==> config.mk <==
export PLATFORM = ihp-sg13g2
export DESIGN_NAME = ternary_neuron_popcount_seq
export DESIGN_NICKNAME = d
export VERILOG_FILES = /design/src/rtl/ternary_neuron_pkg.sv /design/src/rtl/ternary_neuron_popcount_seq_core.sv /design/src/rtl/ternary_neuron_popcount_seq.sv
export SDC_FILE = /design/constraint.sdc
export NUM_CORES = 1
export LEC_CHECK = 0
export BUFFER_PORTS_ARGS = -buffer_cell sg13g2_buf_2
export CELL_PAD_IN_SITES_DETAIL_PLACEMENT = 0
export CELL_PAD_IN_SITES_GLOBAL_PLACEMENT = 1
export CORE_MARGIN = 20
export CORE_UTILIZATION = 45
export CTS_CLUSTER_SIZE = 7
export DETAILED_ROUTE_END_ITERATION = 12
export HOLD_SLACK_MARGIN = 0.12
export PLACE_DENSITY = 0.89
export SLEW_MARGIN = 20
export SYNTH_ARGS = -nofsm -noshare
export SYNTH_HDL_FRONTEND = slang
export SYNTH_SLANG_ARGS = --single-unit
==> constraint.sdc <==
create_clock -name clk -period 3.5 [get_ports clk]
set_input_delay 1.05 -clock clk [delete_from_list [all_inputs] [get_ports clk]]
set_output_delay 1.05 -clock clk [all_outputs]
set_load 0.01 [all_outputs]
==> src/rtl/ternary_neuron_pkg.sv <==
// Shared types and constants for the ternary neuron popcount sequencer.
// Activation codes are two's complement views of +1, -1 and 0.
package ternary_neuron_pkg;

   localparam int CHUNK_W = 18;
   localparam int PC_W    = 5;

   typedef enum logic [1:0] {
      ACCEPT  = 2'd0,
      CNT_POS = 2'd1,
      CNT_NEG = 2'd2,
      RESULT  = 2'd3
   } state_e;

   localparam logic [1:0] ACT_POS  = 2'b01;
   localparam logic [1:0] ACT_NEG  = 2'b11;
   localparam logic [1:0] ACT_ZERO = 2'b00;

   typedef struct packed {
      logic [CHUNK_W-1:0] pos;
      logic [CHUNK_W-1:0] neg;
      logic               last;
   } chunk_t;

endpackage

==> src/rtl/ternary_neuron_popcount_seq_core.sv <==
// Combinational 18-to-5 popcount shared by the positive and negative passes.
// APPROX selects the variant whose bit 4 is tied low; the sequencer uses the result as delivered.
module popcount18_shared_core
   import ternary_neuron_pkg::*;
#(
   parameter bit APPROX = 1'b0
) (
   input  logic [CHUNK_W-1:0] data_i,
   output logic [PC_W-1:0]    count_o
);

   logic [PC_W-1:0] exactCount;

   always_comb begin
      exactCount = '0;
      for (int i = 0; i < CHUNK_W; i++) begin
         exactCount = exactCount + {{(PC_W-1){1'b0}}, data_i[i]};
      end
   end

   generate
      if (APPROX) begin : gApprox
         assign count_o = {1'b0, exactCount[PC_W-2:0]};
      end else begin : gExact
         assign count_o = exactCount;
      end
   endgenerate

endmodule

==> src/rtl/ternary_neuron_popcount_seq.sv <==
// Ternary neuron evaluator: one popcount core is time-shared over the positive and
// negative match vectors of each chunk, accumulating pos - neg before thresholding.
module ternary_neuron_popcount_seq
   import ternary_neuron_pkg::*;
#(
   parameter int MAX_CHUNKS  = 16,
   parameter int ACC_W       = 10,
   parameter bit APPROX_CORE = 1'b0
) (
   input  logic                    clk,
   input  logic                    rst,
   input  logic                    in_valid,
   output logic                    in_ready,
   input  logic [CHUNK_W-1:0]      in_pos,
   input  logic [CHUNK_W-1:0]      in_neg,
   input  logic                    in_last,
   input  logic signed [ACC_W-1:0] thr_hi,
   input  logic signed [ACC_W-1:0] thr_lo,
   output logic                    out_valid,
   input  logic                    out_ready,
   output logic signed [ACC_W-1:0] out_sum,
   output logic [1:0]              out_act,
   output logic                    err_overrun
);

   localparam int CNT_W = $clog2(MAX_CHUNKS + 1);

   state_e                  state_q, state_d;
   chunk_t                  chunk_q, chunk_d;
   logic [CNT_W-1:0]        chunkCnt_q, chunkCnt_d;
   logic signed [ACC_W-1:0] acc_q, acc_d;
   logic signed [ACC_W-1:0] thrHi_q, thrHi_d;
   logic signed [ACC_W-1:0] thrLo_q, thrLo_d;
   logic                    errOverrun_q, errOverrun_d;

   logic [CHUNK_W-1:0]      coreIn;
   logic [PC_W-1:0]         coreCount;
   logic signed [ACC_W-1:0] countExt;
   logic                    acceptFire;
   logic                    cntAtLimit;
   logic                    resultFire;

   assign acceptFire = (state_q == ACCEPT) && in_valid;
   assign resultFire = (state_q == RESULT) && out_ready;
   assign cntAtLimit = (chunkCnt_q == CNT_W'(MAX_CHUNKS - 1));

   // Idle cycles feed zeros so the shared core does not toggle.
   always_comb begin
      coreIn = '0;
      if (state_q == CNT_POS) begin
         coreIn = chunk_q.pos;
      end else if (state_q == CNT_NEG) begin
         coreIn = chunk_q.neg;
      end
   end

   popcount18_shared_core #(
      .APPROX (APPROX_CORE)
   ) uCore (
      .data_i  (coreIn),
      .count_o (coreCount)
   );

   assign countExt = $signed(ACC_W'(coreCount));

   always_ff @(posedge clk) begin
      if (rst) begin
         state_q <= ACCEPT;
      end else begin
         state_q <= state_d;
      end
   end

   always_comb begin
      state_d = state_q;
      case (state_q)
         ACCEPT:  if (in_valid) state_d = CNT_POS;
         CNT_POS: state_d = CNT_NEG;
         CNT_NEG: state_d = (chunk_q.last || cntAtLimit) ? RESULT : ACCEPT;
         RESULT:  if (out_ready) state_d = ACCEPT;
         default: state_d = ACCEPT;
      endcase
   end

   always_ff @(posedge clk) begin
      if (rst) begin
         chunk_q      <= '0;
         chunkCnt_q   <= '0;
         acc_q        <= '0;
         thrHi_q      <= '0;
         thrLo_q      <= '0;
         errOverrun_q <= 1'b0;
      end else begin
         chunk_q      <= chunk_d;
         chunkCnt_q   <= chunkCnt_d;
         acc_q        <= acc_d;
         thrHi_q      <= thrHi_d;
         thrLo_q      <= thrLo_d;
         errOverrun_q <= errOverrun_d;
      end
   end

   // Thresholds belong to the neuron, so only the first chunk of an evaluation loads them.
   always_comb begin
      chunk_d      = chunk_q;
      chunkCnt_d   = chunkCnt_q;
      acc_d        = acc_q;
      thrHi_d      = thrHi_q;
      thrLo_d      = thrLo_q;
      errOverrun_d = errOverrun_q;
      if (acceptFire) begin
         chunk_d.pos  = in_pos;
         chunk_d.neg  = in_neg;
         chunk_d.last = in_last;
         if (chunkCnt_q == '0) begin
            thrHi_d = thr_hi;
            thrLo_d = thr_lo;
         end
      end
      if (state_q == CNT_POS) begin
         acc_d = acc_q + countExt;
      end
      if (state_q == CNT_NEG) begin
         acc_d      = acc_q - countExt;
         chunkCnt_d = chunkCnt_q + CNT_W'(1);
         if (!chunk_q.last && cntAtLimit) begin
            errOverrun_d = 1'b1;
         end
      end
      if (resultFire) begin
         acc_d      = '0;
         chunkCnt_d = '0;
      end
   end

   always_comb begin
      in_ready  = (state_q == ACCEPT);
      out_valid = (state_q == RESULT);
      out_sum   = acc_q;
      out_act   = ACT_ZERO;
      if (state_q == RESULT) begin
         if (acc_q >= thrHi_q) begin
            out_act = ACT_POS;
         end else if (acc_q <= thrLo_q) begin
            out_act = ACT_NEG;
         end
      end
   end

   assign err_overrun = errOverrun_q;

endmodule

== Yosys cells after proc, flatten, opt, wreduce, memory -nomap -nowiden ==
Cells that the tools add are included.
Storage, ports and cells
  bits in registers: 75
  input bits: 61
  output and inout port bits: 15
  word-level logic and storage cells: 60
Cells by class
  add/subtract/negate cells: 20
  order comparisons: 2
  equal/unequal tests: 6
  mux-type cells: 11
  reductions and logical operators: 12
Operators by type and width (count)
  adder 5 x 1 -> 5 bit: 16
  two-way mux 18 bit: 2
  two-way mux 10 bit: 2
  two-way mux 2 bit: 6
  adder 10 x 6 -> 10 bit: 1
  greater-or-equal comparator 10 bit: 1
  less-or-equal comparator 10 bit: 1
  subtractor 10 x 6 -> 10 bit: 1
  case mux 2 bit (4 select lines): 1
  AND reduction 2 bit: 3
  adder 5 x 1 -> 5 bit, second input constant: 1
  == test 5 x 4 -> 1 bit, second input constant: 1
  zero test 5 bit: 1
  == test 2 bit, second input constant: 2
  logical AND 1 bit: 3
  adder 1 x 1 -> 2 bit: 1
  == test 2 x 1 -> 1 bit, second input constant: 1
  zero test 2 bit: 1
  inequality test 2 x 1 -> 1 bit, second input constant: 1
  inequality test 2 bit, second input constant: 1
  nonzero test 2 bit: 1
  OR reduction 2 bit: 1
  zero test 1 bit: 1
  logical OR 1 bit: 1

== Depth between registers and ports, before layout ==
Gate-level depths: netlist of run 1.
  depth in word-level cells: 23
  mapped depth: 22
  gate-level depth less buffers: 17

== Cells and area by module ==
From an unflattened synthesis of run 1, not the netlist that was laid out.
Second synthesis, totals
  cell total of the unflattened synthesis: 598
  area, all modules: 8474.2 sq um
Modules (own cells, without submodules)
  ternary_neuron_popcount_seq: times used 1, cells each 516, area each 7563.4 sq um, seq. area each 3674.2 sq um
  popcount18_shared_core: times used 1, cells each 82, area each 910.8 sq um, seq. area each 0.0 sq um

== Worst setup path after synthesis of run 1 ==
No wires, ideal clock.
  path type: register to register
  start: register state_q[1]
  end: register acc_q[7] (netlist: out_sum[7])
  data arrival time: 3.046 ns
  path slack: 0.332 ns
  stages on the path, launching flop included: 21
  buffers on the path: 3
  clock period less this slack: 3.168 ns
  cells stage by stage: dfrbpq_1 -> buf_8 -> nor2b_2 -> buf_8 -> a22oi_1 -> o21ai_1 -> xor2_1 -> or4_1 -> and4_1 -> xnor2_1 -> xnor2_1 -> buf_8 -> xnor2_1 -> a21oi_1 -> xnor2_1 -> o21ai_1 -> nand4_1 -> a221oi_1 -> nor2_2 -> mux2_1 -> mux2_1
Between the ends
  cells in the longest elaborated chain, start to end: 23
  elaborated cells on any way between the ends: 29
  those cells by class: 19 x add/sub; 3 x eq/ne; 4 x mux; 3 x reduce/logical
RTL lines
  from (decl): line ternary_neuron_popcount_seq.sv:28  | state_e state_q, state_d;
  from (signal assigned): line ternary_neuron_popcount_seq.sv:70  | state_q <= state_d;
  == test 2 bit: line ternary_neuron_popcount_seq.sv:52, ternary_neuron_popcount_seq.sv:123
  two-way mux 18 bit: line ternary_neuron_popcount_seq.sv:52  | end else if (state_q == CNT_NEG) begin
  two-way mux 18 bit: line ternary_neuron_popcount_seq.sv:50  | if (state_q == CNT_POS) begin
  adder 1 x 1 -> 2 bit: line ternary_neuron_popcount_seq_core.sv:17  | exactCount = exactCount + {{(PC_W-1){1'b0}}, data_i[i]};
  adder 5 x 1 -> 5 bit (16 in a row): line ternary_neuron_popcount_seq_core.sv:17
  adder 10 x 6 -> 10 bit: line ternary_neuron_popcount_seq.sv:121  | acc_d = acc_q + countExt;
  two-way mux 10 bit: line ternary_neuron_popcount_seq.sv:120  | if (state_q == CNT_POS) begin
  two-way mux 10 bit: line ternary_neuron_popcount_seq.sv:123  | if (state_q == CNT_NEG) begin
  to (signal assigned): line ternary_neuron_popcount_seq.sv:89  | acc_q <= '0;
  to (signal assigned): line ternary_neuron_popcount_seq.sv:96  | acc_q <= acc_d;
  to (decl): line ternary_neuron_popcount_seq.sv:31  | logic signed [ACC_W-1:0] acc_q, acc_d;
Several ways; a longest one is shown, not always the timed one. The select of a mux whose other input is x is not followed.
A chain may end at the register's enable or synchronous reset.

== Worst setup path after layout of run 1 ==
  start: register state_q[1]
  end: register acc_q[9] (netlist: out_sum[9])
Same word-level chain as after synthesis.

==> metrics.txt, run 1 <==
CP Launch Point=state_q[1]$_SDFFE_PP0P_; status=finished, violations left; Avg Inst Size Synth=around 14 sq um; Metal3 WL=roughly 7600 microns; Final #Nets=900; input/output buffers=between 70 and 80; worst vdd ir=5.93 mV; grt ovf=0; CP arrival=3.53 ns; vias=~4700; Avg Vias per Cell=5.56; DPL Wire Length=between 10000 and 15000 microns; Final Util=between 50% and 60%; top routing layer used=Metal5; Hold Startpoint=thrHi_q[5]$_SDFFE_PP0P_; Final WS setup=around 0.13 ns; Worst Path Required=between 3 and 4 ns; pin count of the biggest net entering global routing=17; fin area=approximately 0.011 sq mm; Final Cycle Share=a little over nine tenths; failing checks=fanout limit; DIE WIDTH=roughly 180 microns; Post-synth top cells=nand2_1 (153), a21oi_1 (82), dfrbpq_1 (75); Seq cells post-synth=75; CP Launch Type=register; n_taps=0; cell area after synthesis=0.00887 sq mm; post-route minimum period=around 3.4 ns; Clk pin slew, worst setup/hold paths=0.03 ns; GRT Total Usage=around 7.4%; worst min-delay path class=register to register; CTS buffer count=17; # clock sinks=between 70 and 80; WL final=roughly 18000 microns; Starting Density=a little under half; Main synth FF type=dfrbpq_1; slack of the worst reg-to-reg path=roughly 0.13 ns; fmax=297 MHz; WHS Path Cells=2; most frequent cell after synthesis=nand2_1; Hold Crit Endpoint=thrHi_q[5]$_SDFFE_PP0P_; main area contributors after synthesis=dfrbpq_1 (41%), nand2_1 (13%), a21oi_1 (8.4%); CTS root buf=buf_8; Slew HR=about 76%; Avg WL per Cell=around 21 microns; WL Metal2=9790 microns; register area share after synthesis=approximately two fifths; DRC viols=0; Area Overhead vs Synth=26.0%; Routed Metal4 length=around 630 microns; dpl ws=-0.0821 ns; Final setup viols=0; Synth cell types=32; Post-Route Skew=between 0.004 and 0.005 ns; max-fanout violation count=1; first-pass GRT wire length=~29000 microns; antenna violations before repair=0; crit end category=register; initial drt markers=around 230; Synth Instances=roughly 630; Worst R2R End=out_sum[9]$_SDFFE_PP0P_; Final Hold Viols=0; yosys warns=1; pwr/cell area=between 200 and 300 mW/mm^2; CP max FO=7; slew at the pin with the worst max-slew slack=between 0.5 and 0.6 ns; die area=roughly 0.033 sq mm; DR pass1 iterations=4; Lkg Pwr=~0.55 uW; Tot Pwr=3040 uW; Layout fillers=1070; Final ANT Viol Nets=0; setup TNS=0 ns; height of the die=180 microns; H-tree Lvls=4; TritonCTS clock tree=done; n_diodes=0; io pins=76; max_cap viols=0; Longest Clk Path Bufs=2; R2R Path Start=state_q[1]$_SDFFE_PP0P_; hold buffer count at CTS=0; vias in the first global route=between 4000 and 5000; Clock Latency Late Sink=around 0.29 ns; CORE AREA=~0.019 sq mm; Placed Area=approximately 0.010 sq mm; num rows=36; top-area cell type share of the netlist area=41.4%; leading area contributor after synthesis=dfrbpq_1; gpl congestion=a little over 0.5; Slew Limit Fails=0; worst reg2reg path depth=23; share of cells above drive strength 1=a little over an eighth; RSZ-0062 raised after global routing=yes; worst setup path category=register to register
-- report_power, final --
group	internal (uW)	switching [uW]
sequential	1280	64.0
combinational	332	381
clock	687	293
total	2300	738
-- cells in the final DEF (no fill, tap or decap), types with 23 or more instances in the layout --
| cell | instances |
|---|---|
| a21oi_1 | 80 |
| nor2_1 | 43 |
| nand2_1 | 152 |
| xnor2_1 | 34 |
| dfrbpq_1 | 73 |
| tiehi | 75 |
| xor2_1 | 23 |
| o21ai_1 | 27 |
| buf_1 | 73 |
| buf_2 | 84 |
-- worst max-delay path by stage --
| stage | endpoint | depth (start not counted) |
|---|---|---|
| floorplan | out_sum[7]$_SDFFE_PP0P_ | 20 |
| global placement | out_sum[6]$_SDFFE_PP0P_ | 18 |
| detailed placement | out_sum[6]$_SDFFE_PP0P_ | 18 |
| CTS | out_sum[9]$_SDFFE_PP0P_ | 20 |
| global route | out_sum[9]$_SDFFE_PP0P_ | 22 |
| finish | out_sum[9]$_SDFFE_PP0P_ | 23 |
-- state kept, by name, summed over array words and instances (netlist names) --
| name | count |
|---|---|
| thrLo_q | 10 |
| thrHi_q | 10 |
| out_sum | 10 |
| chunkCnt_q | 5 |
| err_overrun | 1 |
| chunk_q | 37 |
| state_q | 2 |
-- area by class of cell --
| class | count | area, sq um | share of cell area (%) |
|---|---|---|---|
| clock inverters | 5 | 27.2 | 0.243 |
| flip-flops and latches | 75 | 3680 | 32.9 |
| repair buffers | 160 | 1350 | 12.1 |
| clock buffers | 17 | 749 | 6.70 |
| inverters | 14 | 76.2 | 0.682 |
| tie cells | 75 | 544 | 4.87 |
| multi-input cells | 496 | 4750 | 42.5 |
-- kinds of logic after synthesis --
kind of cell | count (synthesis) | share of synthesized area (%)
simple gates | 287 | 26.4
xor+xnor | 57 | 9.33
buf+inv | 56 | 5.34
other cells | 1 | 0.0818
mux | 6 | 1.23
compound gates | 146 | 16.2
flops | 75 | 41.4
-- through the flow --
| stage | cells | hold WS (ns) |
|---|---|---|
| 6_report | 842 | 0.295 |
| 3_5_place_dp | 784 | 0.290 |
| 2_1_floorplan | 702 | 0.273 |
| 3_3_place_gp | 784 | 0.287 |
| 4_1_cts | 812 | 0.297 |
| 5_1_grt | 842 | 0.316 |
-- per-layer routing --
metal / vias up / global-route usage [%]
Metal1: 2536 / -
Metal2: 2030 / 19.3
Metal3: 115 / 11.2
Metal4: 2 / 0.0686
Metal5: - / 0
-- worst max-delay path: stages (launching register included) --
cell and delay, ns:
dfrbpq_2 0.20, nor2b_2 0.19, buf_2 0.14, a22oi_1 0.10, o21ai_1 0.12, buf_2 0.12, xor2_1 0.19, or4_1 0.14
and4_1 0.20, xnor2_1 0.12, xnor2_1 0.18, buf_1 0.11, buf_1 0.10, nor3_1 0.06, nor4_2 0.17, or3_1 0.15
nand3_1 0.12, a22oi_1 0.18, a221oi_1 0.16, buf_2 0.12, o21ai_1 0.11, buf_1 0.11, a21oi_2 0.07, nor3_2 0.09
-- what timing repair did --
action                                  4_1_cts  5_1_grt
pin swaps                                     3       28
setup buffers                                 6       30
gates resized for setup                       0       15
endpoints found under the setup margin        5        6
Note: power is estimated with default switching activity, not from simulation.
==> inputs of run 2 (changes only) <==
--- a/config.mk
+++ b/config.mk
@@ -8,8 +8,9 @@
 export BUFFER_PORTS_ARGS = -buffer_cell sg13g2_buf_2
 export CELL_PAD_IN_SITES_DETAIL_PLACEMENT = 0
 export CELL_PAD_IN_SITES_GLOBAL_PLACEMENT = 1
-export CORE_MARGIN = 20
+export CORE_MARGIN = 22
 export CORE_UTILIZATION = 45
+export CTS_BUF_LIST = sg13g2_buf_8 sg13g2_buf_16
 export CTS_CLUSTER_SIZE = 7
 export DETAILED_ROUTE_END_ITERATION = 12
 export HOLD_SLACK_MARGIN = 0.12
==> constraint.sdc (replaced) <==
create_clock -name clk -period 3.5 [get_ports clk]
set_input_delay 0.7 -clock clk [delete_from_list [all_inputs] [get_ports clk]]
set_output_delay 0.7 -clock clk [all_outputs]
set_load 0.01 [all_outputs]
==> run 2 against run 1 <==
Against the previous run: the run still ends with fanout limit unresolved; worst hold slack improved by 0.0014 ns; total power fell by 0.43%; clock power fell by 0.7%; critical path type unchanged; combinational power fell by 0.7%; via count fell by 0.47%; flip-flop and latch count did not move; fmax fell by 1.2%; cell area fell by 0.44%; register-to-register slack got worse by 0.04 ns; critical endpoint is now out_sum[6]$_SDFFE_PP0P_.
==> metrics.txt, run 2 (same netlist as run 1, synthesis figures left out) <==
die area=0.0340 sq mm (+4.5%); Final Cycle Share=97.4% (+1.2 points); height of the die=184 microns (+2.2%); worst reg2reg path depth=20 (-13%); DRC viols=0 (unchanged); Slew HR=78.8% (+2.5 points); io pins=76 (unchanged); Worst Path Required=3.67 ns (about the same); Hold WS=0.297 ns (+0.00139 ns); worst min-delay path class=register to register; max-fanout violation count=1 (unchanged); num rows=36 (unchanged); Hold Startpoint=thrHi_q[5]$_SDFFE_PP0P_; input/output buffers=75 (unchanged); H-tree Lvls=4 (unchanged); Final Hold Viols=0 (unchanged); Clk pin slew, worst setup/hold paths=0.03 ns (about the same); first-pass GRT wire length=27900 microns (-2.1%); gpl congestion=0.499 (-1.7%); # clock sinks=75 (unchanged); CTS buffer count=17 (unchanged); DR pass1 iterations=5 (+1); Starting Density=46.5% (unchanged); initial drt markers=182 (-20%); WHS Path Cells=2 (unchanged); Slew Limit Fails=0 (unchanged); CTS root buf=buf_8; max_cap viols=0 (unchanged); Lkg Pwr=0.554 uW (+0.69%); Layout fillers=1055 (-1.4%); n_diodes=0 (unchanged); Avg Vias per Cell=5.56 (about the same); DIE WIDTH=184 microns (+2.2%); Hold Crit Endpoint=thrHi_q[5]$_SDFFE_PP0P_; status=finished, violations left; worst setup path category=register to register; max FFs per register=37 (unchanged); TritonCTS clock tree=done; CP Launch Type=register; worst vdd ir=6.03 mV (+1.7%); share of cells above drive strength 1=13.6% (-0.054 points); failing checks=fanout limit; CP max FO=8 (+1); GRT Total Usage=7.09% (-0.32 points); Tot Pwr=3020 uW (-0.43%); grt ovf=0 (unchanged); RSZ-0062 raised after global routing=yes; Area Overhead vs Synth=25.5%; Clock Latency Late Sink=0.29 ns (about the same); pwr/cell area=272 mW/mm^2 (about the same); DPL Wire Length=14100 microns (+0.62%); vias in the first global route=4577 (-2.9%); slack of the worst reg-to-reg path=0.09 ns (-0.04 ns); Largest Register=chunk_q; post-route minimum period=3.41 ns (+0.0421 ns); slew at the pin with the worst max-slew slack=0.531 ns (-0.0634 ns); CP arrival=3.58 ns (+0.05 ns); most common cell after layout, fill and taps aside=nand2_1; Worst R2R End=out_sum[6]$_SDFFE_PP0P_; commonest cells after routing, fill and taps aside=nand2_1 (152), buf_2 (86), a21oi_1 (81); Longest Clk Path Bufs=2 (unchanged); crit end category=register; CORE AREA=0.0191 sq mm (unchanged); WL final=17900 microns (-0.53%); R2R Path Start=state_q[0]$_SDFFE_PP0P_; antenna violations before repair=0 (unchanged); n_taps=0 (unchanged); Post-Route Skew=0.00392 ns (-0.000205 ns); fmax=293 MHz (-1.2%); setup TNS=0 ns (unchanged); Final #Nets=896 (-0.44%); vias=4661 (-0.47%); Avg WL per Cell=21.4 microns (about the same); Final setup viols=0 (unchanged); pin count of the biggest net entering global routing=17 (unchanged); Final ANT Viol Nets=0 (unchanged)
[run 2: timing repair]
item,CTS,global route
gates resized for setup,0,16
hold buffers,0,0
hold endpoints to repair,0,0
setup endpoints to repair,4,5
pin swaps,3,26
setup buffers,8,26
[run 2: critical path, stage by stage, from the launching register on]
cell	delay, ns
dfrbpq_2	0.19
nor2b_2	0.20
buf_2	0.15
a22oi_1	0.12
xor2_1	0.19
o21ai_1	0.18
nand4_1	0.19
and4_1	0.16
xnor2_1	0.13
xnor2_1	0.13
buf_2	0.10
buf_2	0.08
a221oi_1	0.14
a22oi_1	0.15
xnor2_1	0.15
o21ai_1	0.18
nand4_1	0.17
a221oi_1	0.24
nor2_2	0.13
mux2_1	0.16
mux2_1	0.15
[run 2: worst max path at each step]
stage / start / endpoint / cells after the start
6_report: state_q[0]$_SDFFE_PP0P_ / out_sum[6]$_SDFFE_PP0P_ / 20
4_1_cts: state_q[1]$_SDFFE_PP0P_ / out_sum[6]$_SDFFE_PP0P_ / 20
5_1_grt: state_q[0]$_SDFFE_PP0P_ / out_sum[7]$_SDFFE_PP0P_ / 20
3_3_place_gp: state_q[1]$_SDFFE_PP0P_ / out_sum[6]$_SDFFE_PP0P_ / 19
2_1_floorplan: state_q[1]$_SDFFE_PP0P_ / out_sum[7]$_SDFFE_PP0P_ / 20
3_5_place_dp: state_q[1]$_SDFFE_PP0P_ / out_sum[6]$_SDFFE_PP0P_ / 19
[run 2: report_power, final]
group | internal (uW) | switching (uW) | total [uW]
registers | 1280 | 62.9 | 1340
logic | 333 | 375 | 708
clock network | 687 | 286 | 974
total | 2300 | 724 | 3020
[run 2: per-layer routing]
metal	part of all wire (%)	GRT usage, %	wire length [microns]
Metal2	55	18.4	9910
Metal3	42	10.8	7500
Metal5	0.039	0	7
Metal4	2.8	0.0667	505
[run 2: final cells by class]
cell class	count	area, sq um	share of cell area (%)
clock buffers	17	749	6.73
clock inverters	5	27.2	0.245
inverters	14	76.2	0.685
multi-input cells	496	4740	42.6
flip-flops and latches	75	3680	33.0
tie cells	75	544	4.89
repair buffers	156	1320	11.9
[run 2: metrics by stage]
stage               util [%]  instances  setup WS (ns)  cell area, sq um
finish                  58.4        838         0.0917             11100
global route            58.4        838         -0.131             11100
CTS                     57.0        812         0.0309             10900
floorplan                  -        702          0.332              9410
detailed placement      52.6        782         -0.110             10000
global placement        52.6        782         0.0938             10000
==> inputs of run 3 (changes only) <==
--- a/config.mk
+++ b/config.mk
@@ -15,6 +15,7 @@
 export DETAILED_ROUTE_END_ITERATION = 12
 export HOLD_SLACK_MARGIN = 0.12
 export PLACE_DENSITY = 0.89
+export SETUP_SLACK_MARGIN = 0.2
 export SLEW_MARGIN = 20
 export SYNTH_ARGS = -nofsm -noshare
 export SYNTH_HDL_FRONTEND = slang
==> run 3 against run 2 <==
Against the previous run: the run still ends with fanout limit unresolved; sequential power about the same; worst setup slack better by 0.049 ns; flip-flop and latch count stayed put; first-iteration DRC count up 15%; critical path type unchanged.
==> metrics.txt, run 3 (same netlist as run 1, synthesis figures left out) <==
WL final=18400 microns (+2.7%); pwr/cell area=270 mW/mm^2 (-0.79%); worst vdd ir=10.8 mV (+80%); height of the die=184 microns (unchanged); post-route minimum period=3.36 ns (-0.0488 ns); die area=0.0340 sq mm (unchanged); CORE AREA=0.0191 sq mm (unchanged); dpl ws=-0.110 ns (unchanged); Hold Startpoint=chunk_q[36]$_SDFFE_PP0P_; DR pass1 iterations=4 (-1); GRT Total Usage=7.29% (+0.20 points); max_cap viols=0 (unchanged); DIE WIDTH=184 microns (unchanged); Post-Layout Cell Count=861 (+2.7%); fmax=298 MHz (+1.5%); Pint=2310 uW (+0.63%); H-tree Lvls=4 (unchanged); status=finished, violations left; WHS Path Cells=2 (unchanged); worst setup path category=register to register; antenna violations before repair=0 (unchanged); Final setup viols=0 (unchanged); gpl congestion=0.499 (unchanged); Clock Latency Late Sink=0.29 ns (about the same); slack of the worst reg-to-reg path=0.14 ns (+0.05 ns); Avg Vias per Cell=5.54 (-0.33%); Tot Pwr=3050 uW (+0.89%); CTS buffer count=17 (unchanged); n_taps=0 (unchanged); Starting Density=46.5% (unchanged); Area Overhead vs Synth=27.6%; Post-Route Skew=0.00382 ns (-0.000106 ns); vias=4773 (+2.4%); Layout fillers=1026 (-2.7%); Combinational Power Share=24.0% (+0.6 points); worst min-delay path class=register to register; # clock sinks=75 (unchanged); CP Launch Type=register; Final ANT Viol Nets=0 (unchanged); worst reg2reg path depth=23 (+15%); DPL Wire Length=14100 microns (unchanged); input/output buffers=75 (unchanged); grt ovf=0 (unchanged); Sequential Power Share=44.0% (-0.4 points); failing checks=fanout limit; Largest Register=chunk_q; Final Cycle Share=96.0% (-1.4 points); Lkg Pwr=0.549 uW (-0.90%); Longest Clk Path Bufs=2 (unchanged); setup TNS=0 ns (unchanged); num rows=36 (unchanged); most common cell after layout, fill and taps aside=nand2_1; Slew Limit Fails=0 (unchanged); Final #Nets=919 (+2.6%); pin count of the biggest net entering global routing=17 (unchanged); RSZ-0062 raised after global routing=yes; Slew HR=78.6% (-0.23 points); max-fanout violation count=1 (unchanged); commonest cells after routing, fill and taps aside=nand2_1 (152), buf_2 (89), buf_1 (87); n_diodes=0 (unchanged); Worst Path Required=3.67 ns (about the same); DRC viols=0 (unchanged); CP max FO=6 (-2); R2R Path Start=state_q[1]$_SDFFE_PP0P_; crit end category=register; CTS root buf=buf_8; dpl cells=782 (unchanged); Final WS setup=0.141 ns (+0.0488 ns); Hold Crit Endpoint=chunk_q[36]$_SDFFE_PP0P_; vias in the first global route=4700 (+2.7%); share of cells above drive strength 1=13.8% (+0.22 points); Net Sw Power=737 uW (+1.7%); Clk pin slew, worst setup/hold paths=0.03 ns (about the same); first-pass GRT wire length=28700 microns (+2.9%); Avg WL per Cell=21.4 microns (about the same); CP arrival=3.53 ns (-0.05 ns); io pins=76 (unchanged); Final Hold Viols=0 (unchanged); initial drt markers=210 (+15%); max FFs per register=37 (unchanged); Clock power frac=31.9% (-0.3 points); Worst R2R End=out_sum[8]$_SDFFE_PP0P_; slew at the pin with the worst max-slew slack=0.537 ns (+0.00582 ns); TritonCTS clock tree=done; switching share of total power=24.1% (+0.20 points)
==> run 3: cell count changes in the layout (fill, tap and decap cells not counted), sizes merged <==
cell	previous run	this run
buf	173	196
==> run 3: power groups by stage <==
| stage | Sequential, uW | Combinational, uW | Clock (uW) |
|---|---|---|---|
| finish | 1340 | 734 | 975 |
| global placement | 1350 | 636 | 0 |
| detailed placement | 1350 | 650 | 0 |
| floorplan | 1330 | 516 | 0 |
| global route | 1360 | 817 | 1030 |
| CTS | 1340 | 693 | 992 |
==> run 3: repair_timing <==
| item | 4_1_cts | 5_1_grt |
|---|---|---|
| pin swaps | 17 | 33 |
| setup buffers | 30 | 27 |
| hold buffers | 0 | 0 |
| gates resized for setup | 6 | 13 |
| setup endpoints to repair | 5 | 6 |
==> run 3: worst max-delay path, cell delays in order, from the launching register on <==
cell      delay, ns
dfrbpq_2       0.19
nor2b_2        0.19
buf_2          0.12
a22oi_1        0.08
buf_2          0.12
xor2_1         0.12
buf_2          0.13
o21ai_1        0.13
nand4_1        0.16
and4_1         0.14
xnor2_1        0.13
xnor2_1        0.15
buf_1          0.10
a221oi_1       0.16
a22oi_1        0.13
buf_1          0.11
o21ai_1        0.14
nand3_1        0.17
a22oi_1        0.16
a221oi_1       0.10
buf_1          0.11
or4_1          0.16
o21ai_1        0.06
mux2_1         0.18
==> run 3: metrics by stage <==
stage               hold slack [ns]  util [%]  instance area, sq um
floorplan                     0.273         -                  9410
global placement              0.290      52.6                 10000
global route                  0.314      59.3                 11300
detailed placement            0.292      52.6                 10000
CTS                           0.300      58.0                 11100
finish                        0.296      59.3                 11300
==> run 3: area by class of cell <==
| type | instances | area (sq um) | share of cell area, % |
|---|---|---|---|
| sequential | 75 | 3680 | 32.5 |
| clock inverter | 5 | 27.2 | 0.240 |
| inverter | 14 | 76.2 | 0.673 |
| multi-input combinational | 496 | 4740 | 41.9 |
| clock buffer | 17 | 749 | 6.62 |
| tie | 75 | 544 | 4.81 |
| timing repair buffer | 179 | 1500 | 13.3 |
==> run 3: per-layer routing <==
metal | global-route usage (%) | wire length, microns | vias to the layer above
Metal2 | 18.9 | 9990 | 2063
Metal4 | 0.240 | 817 | 0
Metal5 | 0 | 0 | -
Metal1 | - | - | 2573
Metal3 | 11.0 | 7590 | 137
==> run 3: worst max-delay path by stage <==
| stage | endpoint | slack (ns) | start |
|---|---|---|---|
| finish | out_sum[8]$_SDFFE_PP0P_ | 0.14 | state_q[1]$_SDFFE_PP0P_ |
| global route | out_sum[7]$_SDFFE_PP0P_ | -0.11 | state_q[1]$_SDFFE_PP0P_ |
| CTS | out_sum[6]$_SDFFE_PP0P_ | 0.22 | state_q[1]$_SDFFE_PP0P_ |
| detailed placement | out_sum[6]$_SDFFE_PP0P_ | -0.11 | state_q[1]$_SDFFE_PP0P_ |
| global placement | out_sum[6]$_SDFFE_PP0P_ | 0.09 | state_q[1]$_SDFFE_PP0P_ |
| floorplan | out_sum[7]$_SDFFE_PP0P_ | 0.33 | state_q[1]$_SDFFE_PP0P_ |
